Note: the PDK is modified. The flow below ran on ASAP7 with modified .lib files, in which the cells' delays, pin capacitances and power were randomly rescaled. The results are therefore not those of the original ASAP7. The other PDK files (.lef, .gds, wire RC) are unchanged.

**src/rtl/lsu_access_ctrl.sv**
```systemverilog
// Load/store initiator: one request at a time, misaligned half/word split into byte beats.
// Define LSU_MISALIGN_TRAP_EN to reject misaligned requests instead of splitting them.
module lsu_access_ctrl #(
  parameter int ADDR_W = 20,
  parameter int RD_LAT = 1
) (
  input  logic              clk,
  input  logic              rst,
  input  logic              req_valid,
  output logic              req_ready,
  input  logic              req_we,
  input  logic [2:0]        req_memop,
  input  logic [ADDR_W-1:0] req_addr,
  input  logic [31:0]       req_wdata,
  output logic              resp_valid,
  output logic [31:0]       resp_rdata,
  output logic              resp_err,
  output logic [ADDR_W-1:0] mem_addr,
  output logic [2:0]        mem_memop,
  output logic              mem_we,
  output logic [31:0]       mem_wdata,
  input  logic [31:0]       mem_rdata
);

  typedef enum logic [1:0] {
    IDLE, ISSUE, WAIT, RESP
  } state_t;

  localparam logic [1:0] WLAST = 2'(RD_LAT - 1);

  state_t            state;
  logic              we_q;
  logic [2:0]        memop_q;
  logic [ADDR_W-1:0] base_q;
  logic [31:0]       wdata_q;
  logic              split_q;
  logic [2:0]        nbeats_q;
  logic [2:0]        i_q;
  logic [1:0]        wcnt_q;
  logic [31:0]       asm_q;

  logic              illegal;
  logic              misal;
  logic              trap;
  logic [2:0]        i_nxt;
  logic              last;
  logic [ADDR_W-1:0] next_addr;
  logic [7:0]        next_byte;
  logic [31:0]       asm_nxt;
  logic [31:0]       ext_val;

  always_comb begin
    illegal = (req_memop == 3'b011)
           || (req_memop[2:1] == 2'b11)
           || (req_we && req_memop[2]);
    misal = (req_memop[1:0] == 2'b01 && req_addr[0])
         || (req_memop[1:0] == 2'b10 && req_addr[1:0] != 2'b00);
  end

`ifdef LSU_MISALIGN_TRAP_EN
  assign trap = misal;
`else
  assign trap = 1'b0;
`endif

  assign i_nxt     = i_q + 3'd1;
  assign last      = (i_nxt == nbeats_q);
  assign next_addr = base_q + ADDR_W'(i_nxt);
  assign next_byte = wdata_q[{i_nxt[1:0], 3'b000} +: 8];

  // Byte lane i is filled from the low byte of each split read beat
  always_comb begin
    asm_nxt = asm_q;
    asm_nxt[{i_q[1:0], 3'b000} +: 8] = mem_rdata[7:0];
    case (memop_q)
      3'b001:  ext_val = {{16{asm_nxt[15]}}, asm_nxt[15:0]};
      3'b101:  ext_val = {16'b0, asm_nxt[15:0]};
      default: ext_val = asm_nxt;
    endcase
  end

  always_ff @(posedge clk or posedge rst) begin
    if (rst) begin
      state      <= IDLE;
      req_ready  <= 1'b1;
      resp_valid <= 1'b0;
      resp_rdata <= '0;
      resp_err   <= 1'b0;
      mem_addr   <= '0;
      mem_memop  <= 3'b000;
      mem_we     <= 1'b0;
      mem_wdata  <= '0;
      we_q       <= 1'b0;
      memop_q    <= 3'b000;
      base_q     <= '0;
      wdata_q    <= '0;
      split_q    <= 1'b0;
      nbeats_q   <= 3'd1;
      i_q        <= 3'd0;
      wcnt_q     <= 2'd0;
      asm_q      <= '0;
    end else begin
      resp_valid <= 1'b0;
      mem_we     <= 1'b0;
      case (state)
        IDLE: begin
          if (req_valid) begin
            we_q       <= req_we;
            memop_q    <= req_memop;
            base_q     <= req_addr;
            wdata_q    <= req_wdata;
            asm_q      <= '0;
            i_q        <= 3'd0;
            req_ready  <= 1'b0;
            resp_rdata <= '0;
            resp_err   <= 1'b0;
            if (illegal || trap) begin
              state      <= RESP;
              resp_valid <= 1'b1;
              resp_err   <= 1'b1;
            end else begin
              state    <= ISSUE;
              split_q  <= misal;
              mem_addr <= req_addr;
              mem_we   <= req_we;
              if (misal) begin
                nbeats_q  <= (req_memop[1:0] == 2'b01) ? 3'd2 : 3'd4;
                mem_memop <= req_we ? 3'b000 : 3'b100;
                mem_wdata <= {24'b0, req_wdata[7:0]};
              end else begin
                nbeats_q  <= 3'd1;
                mem_memop <= req_memop;
                mem_wdata <= req_wdata;
              end
            end
          end
        end
        ISSUE: begin
          if (we_q) begin
            if (last) begin
              state      <= RESP;
              resp_valid <= 1'b1;
              resp_rdata <= '0;
              resp_err   <= 1'b0;
            end else begin
              i_q       <= i_nxt;
              mem_addr  <= next_addr;
              mem_wdata <= {24'b0, next_byte};
              mem_we    <= 1'b1;
            end
          end else begin
            state  <= WAIT;
            wcnt_q <= 2'd0;
          end
        end
        WAIT: begin
          if (wcnt_q == WLAST) begin
            asm_q <= asm_nxt;
            if (!split_q || last) begin
              state      <= RESP;
              resp_valid <= 1'b1;
              resp_err   <= 1'b0;
              resp_rdata <= split_q ? ext_val : mem_rdata;
            end else begin
              state    <= ISSUE;
              i_q      <= i_nxt;
              mem_addr <= next_addr;
            end
          end else begin
            wcnt_q <= wcnt_q + 2'd1;
          end
        end
        RESP: begin
          state     <= IDLE;
          req_ready <= 1'b1;
        end
        default: state <= IDLE;
      endcase
    end
  end

endmodule

```
**config.mk**
```make
export PLATFORM = asap7
export DESIGN_NAME = lsu_access_ctrl
export DESIGN_NICKNAME = d
export VERILOG_FILES = /design/src/rtl/lsu_access_ctrl.sv
export SDC_FILE = /design/constraint.sdc
export NUM_CORES = 1
export LEC_CHECK = 0
export BC_NLDM_LIB_FILES = /design/modified/asap7sc7p5t_AO_RVT_FF_nldm_211120.lib /design/modified/asap7sc7p5t_INVBUF_RVT_FF_nldm_220122.lib /design/modified/asap7sc7p5t_OA_RVT_FF_nldm_211120.lib /design/modified/asap7sc7p5t_SIMPLE_RVT_FF_nldm_211120.lib /design/modified/asap7sc7p5t_SEQ_RVT_FF_nldm_220123.lib
export BUFFER_PORTS_ARGS = -buffer_cell BUFx2_ASAP7_75t_R
export CAP_MARGIN = 10
export CORE_MARGIN = 0.5
export CORE_UTILIZATION = 45
export CORNER = BC
export CTS_BUF_LIST = BUFx4_ASAP7_75t_R BUFx8_ASAP7_75t_R
export DETAILED_ROUTE_END_ITERATION = 16
export PLACE_DENSITY = 0.68
export SLEW_MARGIN = 30
export SYNTH_ARGS = -nofsm -noshare
export SYNTH_HDL_FRONTEND = slang
export SYNTH_SLANG_ARGS = --single-unit
export TNS_END_PERCENT = 20
```
**constraint.sdc**
```tcl
# times in ps, capacitances in fF
create_clock -name clk -period 460 [get_ports clk]
set_input_delay 0 -clock clk [delete_from_list [all_inputs] [get_ports clk]]
set_output_delay 0 -clock clk [all_outputs]
set_load 2 [all_outputs]
```
**asap7_excerpts/config.mk**
```make
# Some lines of asap7/config.mk
# A value set with ?= is a default, which the design's own settings replace.
export DONT_USE_CELLS          = *x1p*_ASAP7* *xp*_ASAP7*
export DONT_USE_CELLS          += SDF* ICG*
export MIN_ROUTING_LAYER       ?= M2
export MIN_CLK_ROUTING_LAYER   ?= M4
export MAX_ROUTING_LAYER       ?= M7
```
**asap7_excerpts/tech.lef**
```lef
# Some lines of asap7/lef/asap7_tech_1x_201209.lef
LAYER M1
  TYPE ROUTING ;
  DIRECTION VERTICAL ;
  PITCH 0.036 ;
  WIDTH 0.018 ;
END M1
LAYER M2
  TYPE ROUTING ;
  DIRECTION HORIZONTAL ;
  WIDTH 0.018 ;
  PITCH 0.045 0.036 ;
END M2
LAYER M3
  TYPE ROUTING ;
  DIRECTION VERTICAL ;
  PITCH 0.036 ;
  WIDTH 0.018 ;
END M3
LAYER M4
  TYPE ROUTING ;
  DIRECTION HORIZONTAL ;
  PITCH 0.048 ;
  WIDTH 0.024 ;
END M4
LAYER M5
  TYPE ROUTING ;
  DIRECTION VERTICAL ;
  PITCH 0.048 ;
  WIDTH 0.024 ;
END M5
LAYER M6
  TYPE ROUTING ;
  DIRECTION HORIZONTAL ;
  PITCH 0.064 ;
  WIDTH 0.032 ;
END M6
LAYER M7
  TYPE ROUTING ;
  DIRECTION VERTICAL ;
  PITCH 0.064 ;
  WIDTH 0.032 ;
  TYPE ROUTING ;
  DIRECTION VERTICAL ;
END M7
# Some lines of asap7/lef/asap7sc7p5t_28_R_1x_220121a.lef
SITE asap7sc7p5t
  CLASS CORE ;
  SIZE 0.054 BY 0.270 ;
END asap7sc7p5t
```
**asap7_excerpts/setRC.tcl**
```tcl
# Some lines of asap7/setRC.tcl
# kohm/um and fF/um, for estimates until the routed wires are extracted.
set_layer_rc -layer M2 -resistance 4.62311E-02 -capacitance 1.84542E-01
set_layer_rc -layer M3 -resistance 3.63251E-02 -capacitance 1.53955E-01
set_layer_rc -layer M4 -resistance 2.03083E-02 -capacitance 1.89434E-01
set_layer_rc -layer M5 -resistance 1.93005E-02 -capacitance 1.71593E-01
set_layer_rc -layer M6 -resistance 1.18619E-02 -capacitance 1.76146E-01
set_layer_rc -layer M7 -resistance 1.25311E-02 -capacitance 1.47030E-01
set_wire_rc -signal -resistance 3.23151E-02 -capacitance 1.73323E-01
set_wire_rc -clock -resistance 5.13971E-02 -capacitance 1.44549E-01
```
**asap7_excerpts/modified/cells.lib**
```liberty
/* Modified .lib (not the original ASAP7 values) */
/* Excerpt of the modified library that the flow read. Cells: for some kinds of gate, the type with
   the most total area after synthesis (run 1). Some cells of the worst setup path after synthesis
   (run 1) are included. Some of that path's arcs have their delay table, with only the index points
   near the path's slews and loads. Where several tables fit an arc's edges, the slowest sets its
   delay; tables that set no delay on this path are left out. The other tables are samples, cut to
   their first index points. Units and nominal conditions, the same in each file, are given once.
   Other cells, attributes and tables are omitted. */
/* /design/modified/asap7sc7p5t_AO_RVT_FF_nldm_211120.lib (modified) */
library (asap7sc7p5t_AO_RVT_FF_nldm_211120) {
  delay_model : table_lookup;
  capacitive_load_unit (1,ff);
  leakage_power_unit : "1pW";
  time_unit : "1ps";
  voltage_unit : "1V";
  input_threshold_pct_fall : 50;
  input_threshold_pct_rise : 50;
  nom_voltage : 0.77;
  output_threshold_pct_fall : 50;
  output_threshold_pct_rise : 50;
  slew_lower_threshold_pct_fall : 10;
  slew_lower_threshold_pct_rise : 10;
  slew_upper_threshold_pct_fall : 90;
  slew_upper_threshold_pct_rise : 90;
  lu_table_template (delay_template_7x7_x1) {
    variable_1 : input_net_transition;
    variable_2 : total_output_net_capacitance;
  }
  power_lut_template (power_template_7x7_x1) {
    variable_1 : input_transition_time;
    variable_2 : total_output_net_capacitance;
  }
  cell (AO21x1_ASAP7_75t_R) {
    area : 0.08748;
    leakage_power () {
      value : 36.0866;
    }
    pin (Y) {
      direction : output;
      function : "(A1 * A2) + (B)";
      max_capacitance : 46.08;
      internal_power () {
        related_pin : "B";
        when : "(!A1 * !A2)";
        rise_power (power_template_7x7_x1) {
          index_1 ("5, 10, 20");
          index_2 ("0.72, 1.44, 2.88");
          values ( \
            "0.143247, 0.149986, 0.155831", \
            "0.136369, 0.141915, 0.147964", \
            "0.132342, 0.137369, 0.143757" \
          );
        }
      }
    }
    pin (A1) {
      direction : input;
      capacitance : 0.533207;
      rise_capacitance : 0.533207;
      fall_capacitance : 0.525973;
    }
    pin (A2) {
      direction : input;
      capacitance : 0.545389;
      rise_capacitance : 0.545389;
      fall_capacitance : 0.545241;
    }
    pin (B) {
      direction : input;
      capacitance : 0.545638;
      rise_capacitance : 0.539063;
      fall_capacitance : 0.545638;
    }
  }
  cell (AO31x2_ASAP7_75t_R) {
    area : 0.23328;
    pin (Y) {
      direction : output;
      function : "(A1 * A2 * A3) + (B)";
      max_capacitance : 92.16;
      timing () {
        related_pin : "A3";
        timing_sense : positive_unate;
        timing_type : combinational;
        cell_fall (delay_template_7x7_x1) {
          index_1 ("5, 10");
          index_2 ("1.44, 2.88");
          values ( \
            "12.8591, 14.7849", \
            "13.9088, 15.8273" \
          );
        }
      }
    }
    pin (A1) {
      direction : input;
      capacitance : 1.06348;
      rise_capacitance : 1.04941;
      fall_capacitance : 1.06348;
    }
    pin (A2) {
      direction : input;
      capacitance : 0.995596;
      rise_capacitance : 0.995596;
      fall_capacitance : 0.994186;
    }
    pin (A3) {
      direction : input;
      capacitance : 0.986936;
      rise_capacitance : 0.986936;
      fall_capacitance : 0.985586;
    }
    pin (B) {
      direction : input;
      capacitance : 0.856535;
      rise_capacitance : 0.856535;
      fall_capacitance : 0.855949;
    }
  }
}
/* /design/modified/asap7sc7p5t_INVBUF_RVT_FF_nldm_220122.lib (modified) */
library (asap7sc7p5t_INVBUF_RVT_FF_nldm_211120) {
  lu_table_template (delay_template_7x7_x1) {
    variable_1 : input_net_transition;
    variable_2 : total_output_net_capacitance;
  }
  cell (BUFx2_ASAP7_75t_R) {
    area : 0.0729;
    leakage_power () {
      value : 52.1872;
    }
    pin (Y) {
      direction : output;
      function : "A";
      max_capacitance : 92.16;
      timing () {
        related_pin : "A";
        timing_sense : positive_unate;
        timing_type : combinational;
        cell_fall (delay_template_7x7_x1) {
          index_1 ("5, 10, 20");
          index_2 ("5.76, 11.52");
          values ( \
            "12.041, 16.3451", \
            "13.0394, 17.3421", \
            "14.9843, 19.2609" \
          );
        }
      }
    }
    pin (A) {
      direction : input;
      capacitance : 0.634746;
      rise_capacitance : 0.634746;
      fall_capacitance : 0.634377;
    }
  }
  cell (INVx1_ASAP7_75t_R) {
    area : 0.04374;
    leakage_power () {
      value : 17.6127;
    }
    pin (Y) {
      direction : output;
      function : "!A";
      max_capacitance : 46.08;
      timing () {
        related_pin : "A";
        timing_sense : negative_unate;
        timing_type : combinational;
        cell_fall (delay_template_7x7_x1) {
          index_1 ("10, 20, 40");
          index_2 ("1.44, 2.88, 5.76");
          values ( \
            "5.71443, 8.18618, 12.9417", \
            "7.31534, 10.3384, 15.2994", \
            "9.37202, 13.4599, 19.6199" \
          );
        }
      }
    }
    pin (A) {
      direction : input;
      capacitance : 0.670042;
      rise_capacitance : 0.670004;
      fall_capacitance : 0.670042;
    }
  }
}
/* /design/modified/asap7sc7p5t_OA_RVT_FF_nldm_211120.lib (modified) */
library (asap7sc7p5t_OA_RVT_FF_nldm_211120) {
  lu_table_template (delay_template_7x7_x1) {
    variable_1 : input_net_transition;
    variable_2 : total_output_net_capacitance;
  }
  power_lut_template (power_template_7x7_x1) {
    variable_1 : input_transition_time;
    variable_2 : total_output_net_capacitance;
  }
  cell (OA21x2_ASAP7_75t_R) {
    area : 0.10206;
    leakage_power () {
      value : 69.8519;
    }
    pin (Y) {
      direction : output;
      function : "(A1 * B) + (A2 * B)";
      max_capacitance : 92.16;
      timing () {
        related_pin : "B";
        timing_sense : positive_unate;
        timing_type : combinational;
        when : "(A1 * A2)";
        cell_fall (delay_template_7x7_x1) {
          index_1 ("5, 10");
          index_2 ("1.44, 2.88");
          values ( \
            "10.3482, 12.0778", \
            "11.7322, 13.4404" \
          );
        }
      }
      internal_power () {
        related_pin : "B";
        when : "(!A1 * A2)";
        rise_power (power_template_7x7_x1) {
          index_1 ("5, 10");
          index_2 ("1.44, 2.88, 5.76");
          values ( \
            "0.33165, 0.346998, 0.364101", \
            "0.322638, 0.336968, 0.35498" \
          );
        }
      }
    }
    pin (A1) {
      direction : input;
      capacitance : 0.513236;
      rise_capacitance : 0.5064;
      fall_capacitance : 0.513236;
    }
    pin (A2) {
      direction : input;
      capacitance : 0.538247;
      rise_capacitance : 0.538247;
      fall_capacitance : 0.538189;
    }
    pin (B) {
      direction : input;
      capacitance : 0.528146;
      rise_capacitance : 0.528146;
      fall_capacitance : 0.522279;
    }
  }
}
/* /design/modified/asap7sc7p5t_SIMPLE_RVT_FF_nldm_211120.lib (modified) */
library (asap7sc7p5t_SIMPLE_RVT_FF_nldm_250407) {
  lu_table_template (delay_template_7x7) {
    variable_1 : input_net_transition;
    variable_2 : total_output_net_capacitance;
  }
  cell (AND4x1_ASAP7_75t_R) {
    area : 0.10206;
    cell_leakage_power : 54.7641;
    leakage_power () {
      value : 54.7641;
    }
    pin (Y) {
      direction : output;
      function : "(A * B * C * D)";
      max_capacitance : 46.08;
      timing () {
        related_pin : "A";
        timing_sense : positive_unate;
        timing_type : combinational;
        cell_rise (delay_template_7x7) {
          index_1 ("5, 10, 20");
          index_2 ("0.72, 1.44");
          values ( \
            "13.324, 15.3437", \
            "14.1343, 16.1531", \
            "15.9482, 17.9578" \
          );
        }
      }
    }
    pin (A) {
      direction : input;
      capacitance : 0.611559;
      rise_capacitance : 0.610441;
      fall_capacitance : 0.611559;
    }
    pin (B) {
      direction : input;
      capacitance : 0.570889;
      rise_capacitance : 0.570889;
      fall_capacitance : 0.561084;
    }
    pin (C) {
      direction : input;
      capacitance : 0.569263;
      rise_capacitance : 0.569263;
      fall_capacitance : 0.558588;
    }
    pin (D) {
      direction : input;
      capacitance : 0.585952;
      rise_capacitance : 0.585952;
      fall_capacitance : 0.574599;
    }
  }
  cell (FAx1_ASAP7_75t_R) {
    area : 0.20412;
    cell_leakage_power : 91.6209;
    leakage_power () {
      value : 91.6209;
    }
    pin (CON) {
      direction : output;
      function : "(!A * !B) + (!A * !CI) + (!B * !CI)";
      max_capacitance : 46.08;
      timing () {
        related_pin : "B";
        timing_sense : negative_unate;
        timing_type : combinational;
        when : "(A * !CI)";
        cell_fall (delay_template_7x7) {
          index_1 ("10, 20");
          index_2 ("2.88, 5.76, 11.52");
          values ( \
            "13.9752, 21.1723, 35.4524", \
            "15.8203, 23.0489, 37.3504" \
          );
        }
      }
    }
    pin (SN) {
      direction : output;
      function : "(A * B * !CI) + (A * !B * CI) + (!A * B * CI) + (!A * !B * !CI)";
      max_capacitance : 46.08;
    }
    pin (A) {
      direction : input;
      capacitance : 2.18631;
      rise_capacitance : 2.18631;
      fall_capacitance : 2.1843;
    }
    pin (B) {
      direction : input;
      capacitance : 2.39892;
      rise_capacitance : 2.39542;
      fall_capacitance : 2.39892;
    }
    pin (CI) {
      direction : input;
      capacitance : 1.76688;
      rise_capacitance : 1.76447;
      fall_capacitance : 1.76688;
    }
  }
  cell (NAND2x1_ASAP7_75t_R) {
    area : 0.08748;
    cell_leakage_power : 61.3392;
    leakage_power () {
      value : 61.3392;
    }
    pin (Y) {
      direction : output;
      function : "(!A) + (!B)";
      max_capacitance : 46.08;
      timing () {
        related_pin : "B";
        timing_sense : negative_unate;
        timing_type : combinational;
        cell_fall (delay_template_7x7) {
          index_1 ("20, 40, 80");
          index_2 ("2.88, 5.76, 11.52");
          values ( \
            "10.2296, 14.7817, 23.3915", \
            "12.869, 18.7728, 27.9692", \
            "15.9592, 23.8564, 35.836" \
          );
        }
      }
    }
    pin (A) {
      direction : input;
      capacitance : 0.863184;
      rise_capacitance : 0.863184;
      fall_capacitance : 0.836248;
    }
    pin (B) {
      direction : input;
      capacitance : 0.86444;
      rise_capacitance : 0.863152;
      fall_capacitance : 0.86444;
    }
  }
  cell (NOR2x1_ASAP7_75t_R) {
    area : 0.08748;
    cell_leakage_power : 31.6523;
    leakage_power () {
      value : 31.6523;
    }
    pin (Y) {
      direction : output;
      function : "(!A * !B)";
      max_capacitance : 46.08;
      timing () {
        related_pin : "A";
        timing_sense : negative_unate;
        timing_type : combinational;
        cell_rise (delay_template_7x7) {
          index_1 ("5, 10, 20");
          index_2 ("0.72, 1.44");
          values ( \
            "5.35426, 6.84497", \
            "6.316, 7.85429", \
            "7.55503, 9.38909" \
          );
        }
      }
    }
    pin (A) {
      direction : input;
      capacitance : 1.10033;
      rise_capacitance : 1.06328;
      fall_capacitance : 1.10033;
    }
    pin (B) {
      direction : input;
      capacitance : 1.11523;
      rise_capacitance : 1.11523;
      fall_capacitance : 1.11325;
    }
  }
  cell (OR3x1_ASAP7_75t_R) {
    area : 0.08748;
    cell_leakage_power : 41.4998;
    leakage_power () {
      value : 41.4998;
    }
    pin (Y) {
      direction : output;
      function : "(A) + (B) + (C)";
      max_capacitance : 46.08;
    }
    pin (A) {
      direction : input;
      capacitance : 0.817119;
      rise_capacitance : 0.817119;
      fall_capacitance : 0.815584;
    }
    pin (B) {
      direction : input;
      capacitance : 0.766484;
      rise_capacitance : 0.751825;
      fall_capacitance : 0.766484;
    }
    pin (C) {
      direction : input;
      capacitance : 0.807835;
      rise_capacitance : 0.791454;
      fall_capacitance : 0.807835;
    }
  }
  cell (OR4x1_ASAP7_75t_R) {
    area : 0.10206;
    pin (Y) {
      direction : output;
      function : "(A) + (B) + (C) + (D)";
      max_capacitance : 46.08;
      timing () {
        related_pin : "B";
        timing_sense : positive_unate;
        timing_type : combinational;
        cell_fall (delay_template_7x7) {
          index_1 ("5, 10, 20");
          index_2 ("0.72, 1.44");
          values ( \
            "18.7526, 21.0303", \
            "19.5018, 21.7734", \
            "21.1927, 23.4587" \
          );
        }
      }
    }
    pin (A) {
      direction : input;
      capacitance : 0.821163;
      rise_capacitance : 0.821163;
      fall_capacitance : 0.819225;
    }
    pin (B) {
      direction : input;
      capacitance : 0.767056;
      rise_capacitance : 0.75268;
      fall_capacitance : 0.767056;
    }
    pin (C) {
      direction : input;
      capacitance : 0.765418;
      rise_capacitance : 0.749583;
      fall_capacitance : 0.765418;
    }
    pin (D) {
      direction : input;
      capacitance : 0.788054;
      rise_capacitance : 0.770838;
      fall_capacitance : 0.788054;
    }
  }
  cell (TIEHIx1_ASAP7_75t_R) {
    area : 0.04374;
    cell_leakage_power : 0.657283;
    leakage_power () {
      value : 0.657283;
    }
    pin (H) {
      direction : output;
      function : "1";
    }
  }
  cell (XNOR2x2_ASAP7_75t_R) {
    area : 0.16038;
    cell_leakage_power : 63.2897;
    leakage_power () {
      value : 63.2897;
    }
    pin (Y) {
      direction : output;
      function : "(A * B) + (!A * !B)";
      max_capacitance : 92.16;
      timing () {
        related_pin : "A";
        timing_sense : non_unate;
        timing_type : combinational;
        cell_rise (delay_template_7x7) {
          index_1 ("5, 10, 20");
          index_2 ("1.44, 2.88, 5.76");
          values ( \
            "13.0632, 14.4917, 17.0563", \
            "13.7911, 15.223, 17.785", \
            "15.0651, 16.4952, 19.0638" \
          );
        }
      }
    }
    pin (A) {
      direction : input;
      capacitance : 1.09306;
      rise_capacitance : 1.08659;
      fall_capacitance : 1.09306;
    }
    pin (B) {
      direction : input;
      capacitance : 1.02448;
      rise_capacitance : 1.02448;
      fall_capacitance : 0.927399;
    }
  }
}
/* /design/modified/asap7sc7p5t_SEQ_RVT_FF_nldm_220123.lib (modified) */
library (asap7sc7p5t_SEQ_RVT_FF_nldm_220123) {
  lu_table_template (delay_template_7x7) {
    variable_1 : input_net_transition;
    variable_2 : total_output_net_capacitance;
  }
  power_lut_template (passive_power_template_7x1) {
    variable_1 : input_transition_time;
  }
  cell (DFFASRHQNx1_ASAP7_75t_R) {
    area : 0.37908;
    leakage_power () {
      value : 163.977;
    }
    pin (QN) {
      direction : output;
      function : "IQN";
      max_capacitance : 46.08;
      timing () {
        related_pin : "CLK";
        timing_sense : non_unate;
        timing_type : rising_edge;
        cell_fall (delay_template_7x7) {
          index_1 ("5, 10, 20");
          index_2 ("0.72, 1.44");
          values ( \
            "19.3569, 21.4336", \
            "20.1689, 22.2483", \
            "21.6541, 23.7302" \
          );
        }
      }
    }
    pin (CLK) {
      direction : input;
      capacitance : 0.598751;
      rise_capacitance : 0.598751;
      fall_capacitance : 0.59852;
      internal_power () {
        when : "(!D * !RESETN * !SETN * !QN)";
        rise_power (passive_power_template_7x1) {
          index_1 ("5, 10, 20");
          values ( \
            "0.43485, 0.428558, 0.422464" \
          );
        }
      }
    }
    pin (D) {
      direction : input;
      capacitance : 0.741881;
      rise_capacitance : 0.741881;
      fall_capacitance : 0.738408;
    }
    pin (RESETN) {
      direction : input;
      capacitance : 0.955462;
      rise_capacitance : 0.955462;
      fall_capacitance : 0.952361;
    }
    pin (SETN) {
      direction : input;
      capacitance : 1.38571;
      rise_capacitance : 1.38291;
      fall_capacitance : 1.38571;
    }
    ff (IQN,IQNN) {
      clear : "!SETN";
      clocked_on : "CLK";
      next_state : "!D";
      preset : "!RESETN";
    }
  }
}
```
The following results are with the modified .lib, not the original.
# Word level (Yosys, flattened, before mapping)
# Index checks and enable logic that the tools add are counted.
[totals]
reg_bits = 190
[op_classes]
n_addsub = 4
n_eq_ne = 21
shifts = 3
mux = 64
bitwise = 1
reduce_logical = 26
[op_table]
columns = ["operator", "count"]
rows = [
  ["$mux W32", 12],
  ["$pmux W32 S2", 3],
  ["$mux W20", 6],
  ["$pmux W32 S3", 1],
  ["$pmux W20 S3", 1],
  ["$bwmux W32", 1],
  ["$shift A8 B7 Y32 const A", 1],
  ["$shiftx A32 B6 Y8", 1],
  ["$shiftx A8 B7 Y32", 1],
  ["$mux W3", 9],
  ["$add A20 B3 Y20", 1],
  ["$ne A2 B2 Y1 const B", 10],
  ["$mux W1", 16],
  ["$mux W2", 8],
  ["$reduce_and A3 Y1", 4],
  ["$reduce_and A6 Y1", 2],
  ["$reduce_bool A2 Y1", 5],
  ["$pmux W3 S3", 1],
  ["$eq A2 B2 Y1 const B", 4],
  ["$pmux W2 S4", 1],
  ["$neg A5 Y7", 1],
  ["$reduce_and A7 Y1", 1],
  ["$pmux W1 S3", 2],
  ["$reduce_and A5 Y1", 1],
  ["17 further kinds", 26],
]

# Depth between registers and ports, before layout
# Gate-level depths: netlist (run 1).
[depth]
word_depth = 8
depth_mapped = 13

# Least setup slack after synthesis (run 1)
# OpenSTA, ideal clock, no wires.
[synth_path]
path_kind = "register to register"
from = "register i_q[1]"
to = "register mem_addr[19]"
setup_ps = 2.6
arrival_ps = 224.6
required_ps = 457.4
path_slack_ps = 232.7
stages_incl_launch_ff = 14
period_less_slack_ps = 227.3
path_cell_list = "DFFASRHQNx1 > BUFx2 > BUFx2 > INVx1 > NAND2x1 > NAND2x1 > FAx1 > FAx1 > INVx1 > OR5x1 > OR3x1 > AO31x2 > OR4x1 > OA21x2"
[synth_via]
elab_chain_cells = 5
elab_cells_between_ends = 12
cone_classes = "2 x add/sub; 3 x eq/ne; 5 x mux; 2 x reduce/logical"
[synth_rtl]
columns = ["element", "line", "source"]
rows = [
  ["start: declaration", "38", "logic [2:0] i_q;"],
  ["start signal: assignment", "146", "i_q <= i_nxt;"],
  ["start signal: assignment", "166", "i_q <= i_nxt;"],
  ["$add A3 B1 Y3 *", "66", "assign i_nxt = i_q + 3'd1;"],
  ["$add A20 B3 Y20 / $eq A3 B3 Y1 (equally long branches)", "68, 67", ""],
  ["$mux W20 (tied with other cells)", "159", "if (!split_q || last) begin"],
  ["$mux W20 (tied with other cells)", "157", "if (wcnt_q == WLAST) begin"],
  ["$pmux W20 S3 / $reduce_and A7 Y1 (equally long branches)", "--", ""],
  ["end signal: assignment", "124", "mem_addr <= req_addr;"],
  ["end signal: assignment", "147", "mem_addr <= next_addr;"],
  ["end signal: assignment", "167", "mem_addr <= next_addr;"],
  ["end: declaration", "18", "output logic [ADDR_W-1:0] mem_addr,"],
]
# Mark *: on every way between the ends. The rest lies on a longest branch, timed or not. The select of a mux whose other input is x is not followed.
# A chain may end at the register's enable or synchronous reset.

# Worst setup path after layout (run 1)
# Same ends and word-level chain as after synthesis.

# The excerpt's cells in the synthesized netlist (run 1)
[synth_cell_usage]
columns = ["cell_type", "count", "area_um2"]
rows = [
  ["DFFASRHQNx1", 190, 72.025],
  ["OA21x2", 127, 12.962],
  ["AO21x1", 112, 9.798],
  ["NAND2x1", 86, 7.523],
  ["BUFx2", 99, 7.217],
  ["INVx1", 162, 7.086],
  ["AND4x1", 37, 3.776],
  ["OR3x1", 33, 2.887],
  ["AO31x2", 12, 2.799],
  ["NOR2x1", 29, 2.537],
  ["OR4x1", 21, 2.143],
  ["XNOR2x2", 7, 1.123],
  ["FAx1", 2, 0.408],
  ["TIEHIx1", 1, 0.044],
  ["types not in the excerpt (21)", 208, 23.634],
  ["total", 1126, 155.962],
]

# Slew, load and delay along the worst setup path after synthesis (run 1)
# OpenSTA, ideal clock, no wires.
[synth_launch]
path_kind = "register to register"
launch_clk_at_ps = 0.0
[synth_path_arcs]
columns = ["cell_type", "arc", "edge_in_out", "input_slew_ps", "load_fF", "arc_delay_ps", "t_out_ps"]
rows = [
  ["DFFASRHQNx1", "CLK -> QN", "rise -> fall", 0.0, 1.17, 19.8, 19.8],
  ["BUFx2", "A -> Y", "fall -> fall", 9.2, 8.12, 14.6, 34.5],
  ["BUFx2", "A -> Y", "fall -> fall", 14.2, 7.66, 15.3, 49.8],
  ["INVx1", "A -> Y", "fall -> rise", 13.6, 5.76, 15.4, 65.2],
  ["NAND2x1", "B -> Y", "rise -> fall", 26.1, 5.20, 15.0, 80.2],
  ["NAND2x1", "B -> Y", "fall -> rise", 21.5, 2.40, 12.0, 92.2],
  ["FAx1", "B -> CON", "rise -> fall", 15.0, 4.39, 18.7, 110.9],
  ["FAx1", "CI -> CON", "fall -> rise", 30.8, 1.76, 16.6, 127.5],
  ["INVx1", "A -> Y", "rise -> fall", 24.4, 2.84, 10.9, 138.4],
  ["OR5x1", "C -> Y", "fall -> fall", 13.7, 1.70, 28.0, 166.5],
  ["OR3x1", "C -> Y", "fall -> fall", 13.2, 0.99, 17.5, 183.9],
  ["AO31x2", "A3 -> Y", "fall -> fall", 7.8, 0.77, 12.6, 196.5],
  ["OR4x1", "B -> Y", "fall -> fall", 4.5, 0.52, 18.1, 214.5],
  ["OA21x2", "B -> Y", "fall -> fall", 7.0, 0.74, 10.1, 224.6],
]
[synth_capture]
arrival_ps = 224.6
required_ps = 457.4
path_slack_ps = 232.7

The following results are with the modified .lib, not the original.
==> flow_summary.yaml, run 1 <==
status:
  status: "complete, no violations"
timing:
  slew_headroom: 0.420
  period_minus_slack_ps: 288
  holdWs_ps: 2.05
  finalSetupViolations: 0
  rsz0062_at_grt: "false"
  fin_crit_sh: 0.626
  setup_tns_ps: 0
  hold_violations: 0
  clock.fmax_mhz: 3470
  worstMarginPinSlew_ps: 186
  fin_skew_ps: 8.27
  drv_slew: 0
clocking:
  cts_buffer_depth: 2
  cts_sinks: 190
  cts_root_buffer: "BUFx4"
  cts_tree: "done"
  cts_made_buffers: 17
  cts_resized: 0
  insertion_delay_ps: 43
  htreeDepth: 4
  path_clk_slew_ps: 12
cells_and_area:
  instances_no_fill: 1915
  areaGrowthSynthToFinish_pct: 31.7
  drive_gt1_frac: 0.458
  nFillCells: 1812
  nNetsFinal: 1859
  finalCoreUtilization: 0.602
  antennaDiodeCount: 0
drt:
  drtIter0Drc: 315
  vias_per_cell: 6.89
  final_antenna_net_count: 0
  finalWirelength_um: 4000
  vias: 13200
  drt_pass1_iterations: 4
  wl_per_cell_um: 2.09
  drcViolationCount: 0
pwr:
  p_leak_nw: 67.8
  power_density_nw_per_um2: 22100
  p_total_w: 0.00455
  ir_worst_vdd_mv: 6.16
global_route:
  grt_first_pass_wirelength_um: 6120
  grtUsageTotal: 0.125
  overflow: 0
  grt_start_max_net_pins: 73
  grt_pass1_vias: 11800
die:
  initial_core_util: 0.457
  rows: 68
  core_area_um2: 341
  die_w_um: 19.6
  num_io_pins: 182
  fp.dieH_um: 19.6
  die_area_um2: 385
placed_design:
  port_buffers: 181
  place_inst: 1538
  place_congestion: 0.585
  dpl.hpwl_um: 2560
worst_setup_path:
  arrival_ps: 322
  worstSetupPathType: "flip-flop to flip-flop"
  crit_chain: "INVx1, NAND2x1, NAND2x1, FAx1, FAx1, INVx1, OR5x1, OR3x1, AO31x2, OR4x1, OA21x2"
  worst_path_largest_cell_delay_ps: 65
  worstSetupEndpointType: "flip-flop"
  slowest_stage: "DFFASRHQNx1"
  crit_path_start_kind: "flip-flop"
  crit_path_max_fanout: 47
  required_ps: 494
logic_synthesis:
  synthCells: 1126
  synth_most_common_cell: "DFFASRHQNx1"
  yosysWarnings: 1
  synth_area_leaders: "DFFASRHQNx1, OA21x2, AO21x1"
  synthArstFlopShare: 1.00
  yosys-top-cells-count: "DFFASRHQNx1, INVx1, OA21x2"
  syn_area_per_cell_um2: 0.139
  netlist_area_um2: 156
  synth-main-ff-cell: "DFFASRHQNx1"
  yosys.area.top_type_share: 0.462
  ys_seq_area_frac: 0.462
  yosysTopAreaCell: "DFFASRHQNx1"
  synth-seq-cells: 190
  yosys.cell_types.count: 35
job:
  max-cap-violations: 0
worst_hold_path:
  hp-class: "primary input to flip-flop"
## layout make-up
type                       instances  area [um2]  area share
clock buffer                      17        2.90      0.0141
multi-input combinational        673        69.5       0.338
clock inverter                    15        2.17      0.0106
inverter                         163        7.17      0.0349
tie                              190        8.31      0.0405
sequential                       190        72.0       0.351
timing repair buffer             531        39.4       0.192
tap                              136        3.97      0.0193
## per-layer routing
| metal | global-route usage | part of all wire | routed length (um) | up-vias |
|---|---|---|---|---|
| M6 | 0 | 0 | 0 | 0 |
| M2 | 0.301 | 0.36 | 1430 | 7164 |
| M3 | 0.255 | 0.50 | 2010 | 983 |
| M4 | 0.0302 | 0.12 | 461 | 140 |
| M7 | 0 | 0 | 0 | - |
| M1 | - | - | - | 4913 |
| M5 | 0.0262 | 0.027 | 108 | 0 |
## cells in the final DEF, fill, tap and decap left out, types with 26 or more instances in the layout
master,n
OA211x2,46
NOR2x1,29
AND4x1,37
AO32x1,26
NAND2x1,86
AND2x2,36
OA21x2,127
TIEHIx1,190
DFFASRHQNx1,190
AO21x1,112
OAI21x1,26
INVx1,161
OR3x1,33
BUFx2,526
## per-stage QoR
step	worst slack [ps]	area [um2]
floorplan	74.2	164
global placement	181	174
detailed placement	176	175
CTS	174	203
global route	160	205
finish	172	205
## logic make-up after synthesis
kind of cell,Yosys count,synth area share
simple gates,274,0.161
buf+inv,262,0.0921
compound gates,386,0.271
other cells,1,0.000280
flops,190,0.462
fa+ha+maj,3,0.00346
xor+xnor,10,0.0103
## worst paths after layout
check / from / to / slack, ps / cells past startpoint
min in group asynchronous: rst / mem_wdata[3] / 6 / 6
min: req_valid / state[0] / 2 / 5
min reg2reg: resp_rdata[9] / resp_rdata[9] / 21 / 1
max reg2reg: i_q[1] / mem_addr[19] / 172 / 11
max: i_q[1] / mem_addr[19] / 172 / 11
max in group asynchronous: rst / nbeats_q[0] / 369 / 8
## repair_timing
item                                   4_1_cts  5_1_grt
setup buffers                                0        0
hold buffers                               315       30
endpoints found under the hold margin      211       26
## critical path, delay by kind of cell, from the launching register on
family                   cells  cell delay (ps)
buffers and inverters        2               48
adder cells (fa/ha/maj)      2               40
flip-flops                   1               65
AO/OA/AOI/OAI                2               23
AND/OR/NAND/NOR              5              101
## sequential cells by signal (all words and copies together) (netlist names), 2 cells and up
name,count
state,2
base_q,20
mem_addr,20
mem_wdata,32
asm_q,32
mem_memop,3
wdata_q,32
i_q,3
memop_q,3
nbeats_q,3
wcnt_q,2
resp_rdata,32
## power by group
group | switching (W) | leakage [nW] | internal [W] | total (W)
Clock | 0.000284 | 2.20 | 0.000206 | 0.000490
Sequential | 0.000208 | 18.4 | 0.00126 | 0.00147
Combinational | 0.00114 | 47.1 | 0.00145 | 0.00259
Note: power is estimated with default switching activity, not from simulation.
==> run 2: changes to the inputs <==
--- a/config.mk
+++ b/config.mk
@@ -5,6 +5,7 @@
 export SDC_FILE = /design/constraint.sdc
 export NUM_CORES = 1
 export LEC_CHECK = 0
+export ABC_AREA = 1
 export BC_NLDM_LIB_FILES = /design/modified/asap7sc7p5t_AO_RVT_FF_nldm_211120.lib /design/modified/asap7sc7p5t_INVBUF_RVT_FF_nldm_220122.lib /design/modified/asap7sc7p5t_OA_RVT_FF_nldm_211120.lib /design/modified/asap7sc7p5t_SIMPLE_RVT_FF_nldm_211120.lib /design/modified/asap7sc7p5t_SEQ_RVT_FF_nldm_220123.lib
 export BUFFER_PORTS_ARGS = -buffer_cell BUFx2_ASAP7_75t_R
 export CAP_MARGIN = 10
@@ -13,7 +14,7 @@
 export CORNER = BC
 export CTS_BUF_LIST = BUFx4_ASAP7_75t_R BUFx8_ASAP7_75t_R
 export DETAILED_ROUTE_END_ITERATION = 16
-export PLACE_DENSITY = 0.68
+export PLACE_DENSITY = 0.7
 export SLEW_MARGIN = 30
 export SYNTH_ARGS = -nofsm -noshare
 export SYNTH_HDL_FRONTEND = slang
==> constraint.sdc (replaced) <==
# times in ps, capacitances in fF
create_clock -name clk -period 244 [get_ports clk]
set_input_delay 0 -clock clk [delete_from_list [all_inputs] [get_ports clk]]
set_output_delay 0 -clock clk [all_outputs]
set_load 2 [all_outputs]
The following results are with the modified .lib, not the original.
==> run 2 against run 1 <==
Die area grew 3.0%; count of clock-buffer cells in the layout unchanged; cell area up 6.0%; sequential power increased by 67%; critical endpoint is now resp_rdata[20].
==> flow_summary.yaml, run 2 <==
status:
  status: "complete, no violations"
drt:
  wl_per_cell_um: 1.90
  m2_length_um: 1390
  vias_per_cell: 6.56
  vias: 13600
  drt_pass1_iterations: 4
  wl_m3_um: 1990
  drtIter0Drc: 273
  drcViolationCount: 0
  finalWirelength_um: 3940
  wl_m4_um: 436
  final_antenna_net_count: 0
global_route:
  grt_first_pass_wirelength_um: 6080
  grtUsageTotal: 0.121
  overflow: 0
  grt_start_max_net_pins: 81
  grt_pass1_vias: 12400
timing:
  clock.fmax_mhz: 4800
  drv_slew: 0
  fin_skew_ps: 4.82
  period_minus_slack_ps: 208
  hold_violations: 0
  fin_crit_sh: 0.854
  slew_headroom: 0.240
  finalSetupViolations: 0
  rsz0062_at_grt: "false"
  setup_tns_ps: 0
  worstMarginPinSlew_ps: 243
worst_setup_path:
  crit_path_start_kind: "flip-flop"
  slowest_stage: "INVx2"
  crit_path_max_fanout: 24
  crit_top_cell: "INVx1"
  worstSetupEndpointType: "flip-flop"
  worstSetupPathType: "flip-flop to flip-flop"
  worst_path_largest_cell_delay_ps: 32
  crit_chain: "INVx1, NAND2x2, NOR2x1, INVx1, OA21x2, NAND2x1, INVx1, AND2x2, INVx2, OAI21x1, BUFx2"
  required_ps: 275
  arrival_ps: 239
clocking:
  cts_buffer_depth: 2
  cts_sinks: 190
  path_clk_slew_ps: 14
  cts_tree: "done"
  post-cts-setup-buffers: 0
  insertion_delay_ps: 41
  htreeDepth: 4
  cts_root_buffer: "BUFx4"
  cts_resized: 0
  cts_made_buffers: 17
placed_design:
  place_inst: 1657
  port_buffers: 181
  place_congestion: 0.568
  dpl.hpwl_um: 2490
logic_synthesis:
  yosys-top-cells-count: "INVx1, DFFASRHQNx1, AO21x1"
  yosys.cell_types.count: 32
  synth-seq-cells: 190
  yosys.area.top_type_share: 0.448
  synthArstFlopShare: 1.00
  ys_seq_area_frac: 0.448
  synth-main-ff-cell: "DFFASRHQNx1"
  yosysTopAreaCell: "DFFASRHQNx1"
  yosysWarnings: 1
  synth_most_common_cell: "INVx1"
  synthCells: 1198
  synth_area_leaders: "DFFASRHQNx1, AO21x1, OAI21x1"
  netlist_area_um2: 161
  syn_area_per_cell_um2: 0.134
cells_and_area:
  nFillCells: 1752
  instances_no_fill: 2074
  multi_input_area_um2: 73.2
  mostFrequentLayoutCells: "BUFx2, INVx1, DFFASRHQNx1, TIEHIx1, AO21x1"
  final_common_cell: "BUFx2"
  areaGrowthSynthToFinish_pct: 35.4
  nNetsFinal: 2016
  register_area_um2: 72.0
  drive_gt1_frac: 0.369
  antennaDiodeCount: 0
job:
  max-cap-violations: 0
die:
  die_w_um: 19.9
  core_area_um2: 351
  rows: 69
  num_io_pins: 182
  fp.dieH_um: 19.9
  initial_core_util: 0.458
  die_area_um2: 396
worst_hold_path:
  hp-class: "primary input to flip-flop"
pwr:
  power_density_nw_per_um2: 36100
  p_leak_nw: 70.7
  ir_worst_vdd_mv: 11.6
==> run 2: cell count changes in the layout (fill, tap and decap cells not counted), moves of 33 or more <==
| cell | delta |
|---|---|
| AND3x1 | +41 |
| AND4x1 | -34 |
| AO21x1 | +45 |
| AO22x1 | +40 |
| BUFx2 | +40 |
| INVx1 | +71 |
| NAND3x1 | +33 |
| OA211x2 | -41 |
| OA21x2 | -84 |
| OAI21x1 | +88 |
==> run 2: metrics by stage <==
step | power [W] | setup slack [ps] | utilization | area [um2] | hold slack [ps]
global placement | 0.00634 | 49.2 | 0.521 | 183 | 14.0
global route | 0.00811 | 23.7 | 0.620 | 218 | -0.0756
finish | 0.00787 | 35.6 | 0.620 | 218 | 1.36
floorplan | 0.00588 | 48.8 | - | 169 | 2.97
detailed placement | 0.00637 | 46.2 | 0.521 | 183 | 14.2
CTS | 0.00781 | 40.5 | 0.611 | 214 | -19.3
==> run 2: kinds of logic after synthesis <==
family / share of synthesized area
XOR/XNOR: 0.0130
other: 0.000272
buffers and inverters: 0.0973
flip-flops: 0.448
AO/OA/AOI/OAI: 0.259
AND/OR/NAND/NOR: 0.180
adder cells (fa/ha/maj): 0.00254
==> run 2: routing by layer <==
metal,track usage,share of wire,vias up
M1,-,-,5111
M2,0.284,0.35,7363
M6,0,0,0
M5,0.0309,0.029,2
M4,0.0257,0.11,145
M3,0.249,0.51,987
M7,0,0,-
==> run 2: area by class of cell <==
type	count	share of cell area
timing repair buffer	587	0.198
inverter	234	0.0472
multi-input combinational	703	0.336
tie	190	0.0382
clock buffer	17	0.0133
clock inverter	15	0.0177
sequential	190	0.331
tap	138	0.0185
==> run 2: path summary, 6_finish.rpt <==
| check | start | to | slack, ps | cells after the start |
|---|---|---|---|---|
| max | state[1] | resp_rdata[20] | 36 | 11 |
| min in group asynchronous | rst | asm_q[9] | 3 | 7 |
| min reg2reg | we_q | resp_valid | 19 | 1 |
| max in group asynchronous | rst | mem_addr[5] | 159 | 7 |
| max reg2reg | state[1] | resp_rdata[20] | 36 | 11 |
| min | mem_rdata[12] | resp_rdata[12] | 1 | 4 |
==> run 2: report_power, final <==
| group | switching [W] | leakage [nW] | total, W | internal (W) |
|---|---|---|---|---|
| Sequential | 0.000262 | 17.9 | 0.00245 | 0.00219 |
| Combinational | 0.00229 | 50.4 | 0.00442 | 0.00213 |
| Clock | 0.000587 | 2.45 | 0.00101 | 0.000419 |
| Total | 0.00314 | 70.7 | 0.00787 | 0.00474 |
==> run 2: worst max-delay path: cells and delay by family, from the launching register on <==
family          cells  cell delay (ps)
buf+inv             5               67
simple gates        4               60
flops               1               27
compound gates      2               31
==> run 2: what timing repair did <==
| item | CTS | global route |
|---|---|---|
| endpoints found under the setup margin | 0 | 0 |
| endpoints found under the hold margin | 367 | 67 |
| hold buffers | 339 | 46 |
==> run 3: changes to the inputs <==
--- a/config.mk
+++ b/config.mk
@@ -5,7 +5,6 @@
 export SDC_FILE = /design/constraint.sdc
 export NUM_CORES = 1
 export LEC_CHECK = 0
-export ABC_AREA = 1
 export BC_NLDM_LIB_FILES = /design/modified/asap7sc7p5t_AO_RVT_FF_nldm_211120.lib /design/modified/asap7sc7p5t_INVBUF_RVT_FF_nldm_220122.lib /design/modified/asap7sc7p5t_OA_RVT_FF_nldm_211120.lib /design/modified/asap7sc7p5t_SIMPLE_RVT_FF_nldm_211120.lib /design/modified/asap7sc7p5t_SEQ_RVT_FF_nldm_220123.lib
 export BUFFER_PORTS_ARGS = -buffer_cell BUFx2_ASAP7_75t_R
 export CAP_MARGIN = 10
@@ -15,6 +14,8 @@
 export CTS_BUF_LIST = BUFx4_ASAP7_75t_R BUFx8_ASAP7_75t_R
 export DETAILED_ROUTE_END_ITERATION = 16
 export PLACE_DENSITY = 0.7
+export RECOVER_POWER = 25
+export REMOVE_ABC_BUFFERS = 1
 export SLEW_MARGIN = 30
 export SYNTH_ARGS = -nofsm -noshare
 export SYNTH_HDL_FRONTEND = slang
The following results are with the modified .lib, not the original.
==> run 3 against run 2 <==
Register-to-register slack lost 12 ps; total power grew 9.3%; count of clock-buffer cells in the layout is the same; sequential power grew 11%; critical path depth is the same; non-clock buffer count shrank 38; die area shrank 2.9%; combinational power grew 12%; wire length shrank 1.1%; global-route usage grew 0.18 points; sequential cell count is the same; worst setup slack lost 12 ps; critical endpoint is now mem_addr[19]; largest power group unchanged.
==> flow_summary.yaml, run 3 (same netlist as run 1, synthesis figures left out) <==
worst_setup_path:
  arrival_ps: 255
  crit_chain: "BUFx3, NAND2x1, NAND2x1, FAx1, FAx1, INVx1, OR5x1, OR3x1, AO31x2, OR4x1, OA21x2"
  worst_path_largest_cell_delay_ps: 30
  worstSetupPathType: "flip-flop to flip-flop"
  timing.rr.end: "mem_addr[19]"
  worstSetupEndpointType: "flip-flop"
  r2r_slack_ps: 23
  crit_path_max_fanout: 46
  rr_startpoint: "i_q[1]"
  crit_family: "simple AND/OR/NAND/NOR gates"
  rr_worst_depth: 11
  crit_path_start_kind: "flip-flop"
  crit_buf_inv: 2
  required_ps: 278
  slowest_stage: "OR5x1"
global_route:
  grt_start_max_net_pins: 64
  grt_first_pass_wirelength_um: 6070
  grt_pass1_vias: 12100
  overflow: 0
  grtUsageTotal: 0.122
cells_and_area:
  drive_gt1_frac: 0.462
  mostFrequentLayoutCells: "BUFx2, DFFASRHQNx1, TIEHIx1, INVx1, OA21x2"
  fin_area_um2: 207
  areaGrowthSynthToFinish_pct: 32.6
  antennaDiodeCount: 0
  nNetsFinal: 1877
  finalCoreUtilization: 0.606
  final_common_cell: "BUFx2"
timing:
  fin_skew_ps: 5.31
  period_minus_slack_ps: 221
  rsz0062_at_grt: "false"
  slew_headroom: 0.379
  finalSetupViolations: 0
  holdWs_ps: 1.17
  worstMarginPinSlew_ps: 199
  hold_violations: 0
  drv_slew: 0
  clock.fmax_mhz: 4530
  fin_crit_sh: 0.905
drt:
  wl_m3_um: 2070
  wl_per_cell_um: 2.01
  vias: 13400
  drtIter0Drc: 292
  drt_pass1_iterations: 5
  drcViolationCount: 0
  final_antenna_net_count: 0
  wl_m4_um: 425
  m2_length_um: 1320
  vias_per_cell: 6.91
  finalWirelength_um: 3890
worst_hold_path:
  hold_path_depth: 5
  min_from: "req_memop[1]"
  whs_endpoint: "memop_q[1]"
  hp-class: "primary input to flip-flop"
clocking:
  cts_root_buffer: "BUFx4"
  path_clk_slew_ps: 13
  cts_made_buffers: 17
  cts_tree: "done"
  cts_resized: 0
  cts_buffer_depth: 2
  insertion_delay_ps: 40
  holdBufCountCts: 319
  post-cts-setup-buffers: 0
  cts_sinks: 190
  htreeDepth: 4
placed_design:
  dpl.hpwl_um: 2380
  place_congestion: 0.561
  dpl_cell_area_um2: 176
  port_buffers: 181
die:
  die_w_um: 19.6
  die_area_um2: 385
  num_io_pins: 182
  fp.dieH_um: 19.6
  initial_core_util: 0.457
  core_area_um2: 341
  rows: 68
pwr:
  ir_worst_vdd_mv: 16.0
  p_leak_nw: 68.5
  power_density_nw_per_um2: 41600
  p_total_w: 0.00860
job:
  max-cap-violations: 0
status:
  status: "complete, no violations"
run 3: cell count changes in the layout (fill, tap and decap cells not counted), sizes merged, moves of 38 or more:
cell	previous run	this run
AO21	157	112
OA211	5	46
INV	239	174
OAI21	114	26
OA21	43	127
AO22	49	9
BUF	604	566
AND3	59	18
run 3: final cells by class:
cell class              instances  area (um2)
fillers                      1765         134
clock buffers                  17        2.90
multi-input cells             673        69.5
clock inverters                15        2.39
inverters                     163        7.14
flip-flops and latches        190        72.0
repair buffers                549        40.5
tie cells                     190        8.31
well taps                     136        3.97
run 3: how the worst max path moves through the flow:
stage,start,to,slack (ps),depth (start not counted)
CTS,i_q[1],mem_addr[19],18,11
global placement,i_q[1],mem_addr[19],25,11
detailed placement,i_q[1],mem_addr[19],21,11
floorplan,rst,nbeats_q[0],-142,1
finish,i_q[1],mem_addr[19],23,11
global route,i_q[1],mem_addr[19],10,11
run 3: through the flow:
step	setup WS (ps)	std cells	TNS [ps]
3_5_place_dp	21.3	1553	0
2_1_floorplan	-142	1216	-15424
5_1_grt	10.2	1933	0
6_report	23.1	1933	0
4_1_cts	18.1	1904	0
3_3_place_gp	24.9	1552	0
run 3: tightest hold or removal path: stages:
cell and delay [ps]:
BUFx2 7, BUFx2 9, BUFx2 10, OA21x2 13, BUFx2 7
run 3: power breakdown:
part / leakage [nW] / switching, W / internal, W
logic: 47.8 / 0.00220 / 0.00277
clock network: 2.20 / 0.000535 / 0.000388
registers: 18.4 / 0.000334 / 0.00238
run 3: per-layer routing:
metal | track usage | vias up | part of all wire
M1 | - | 4948 | -
M2 | 0.272 | 7342 | 0.34
M3 | 0.266 | 954 | 0.53
M4 | 0.0332 | 107 | 0.11
M5 | 0.0231 | 0 | 0.019
M6 | 0 | 0 | 0
M7 | 0 | - | 0
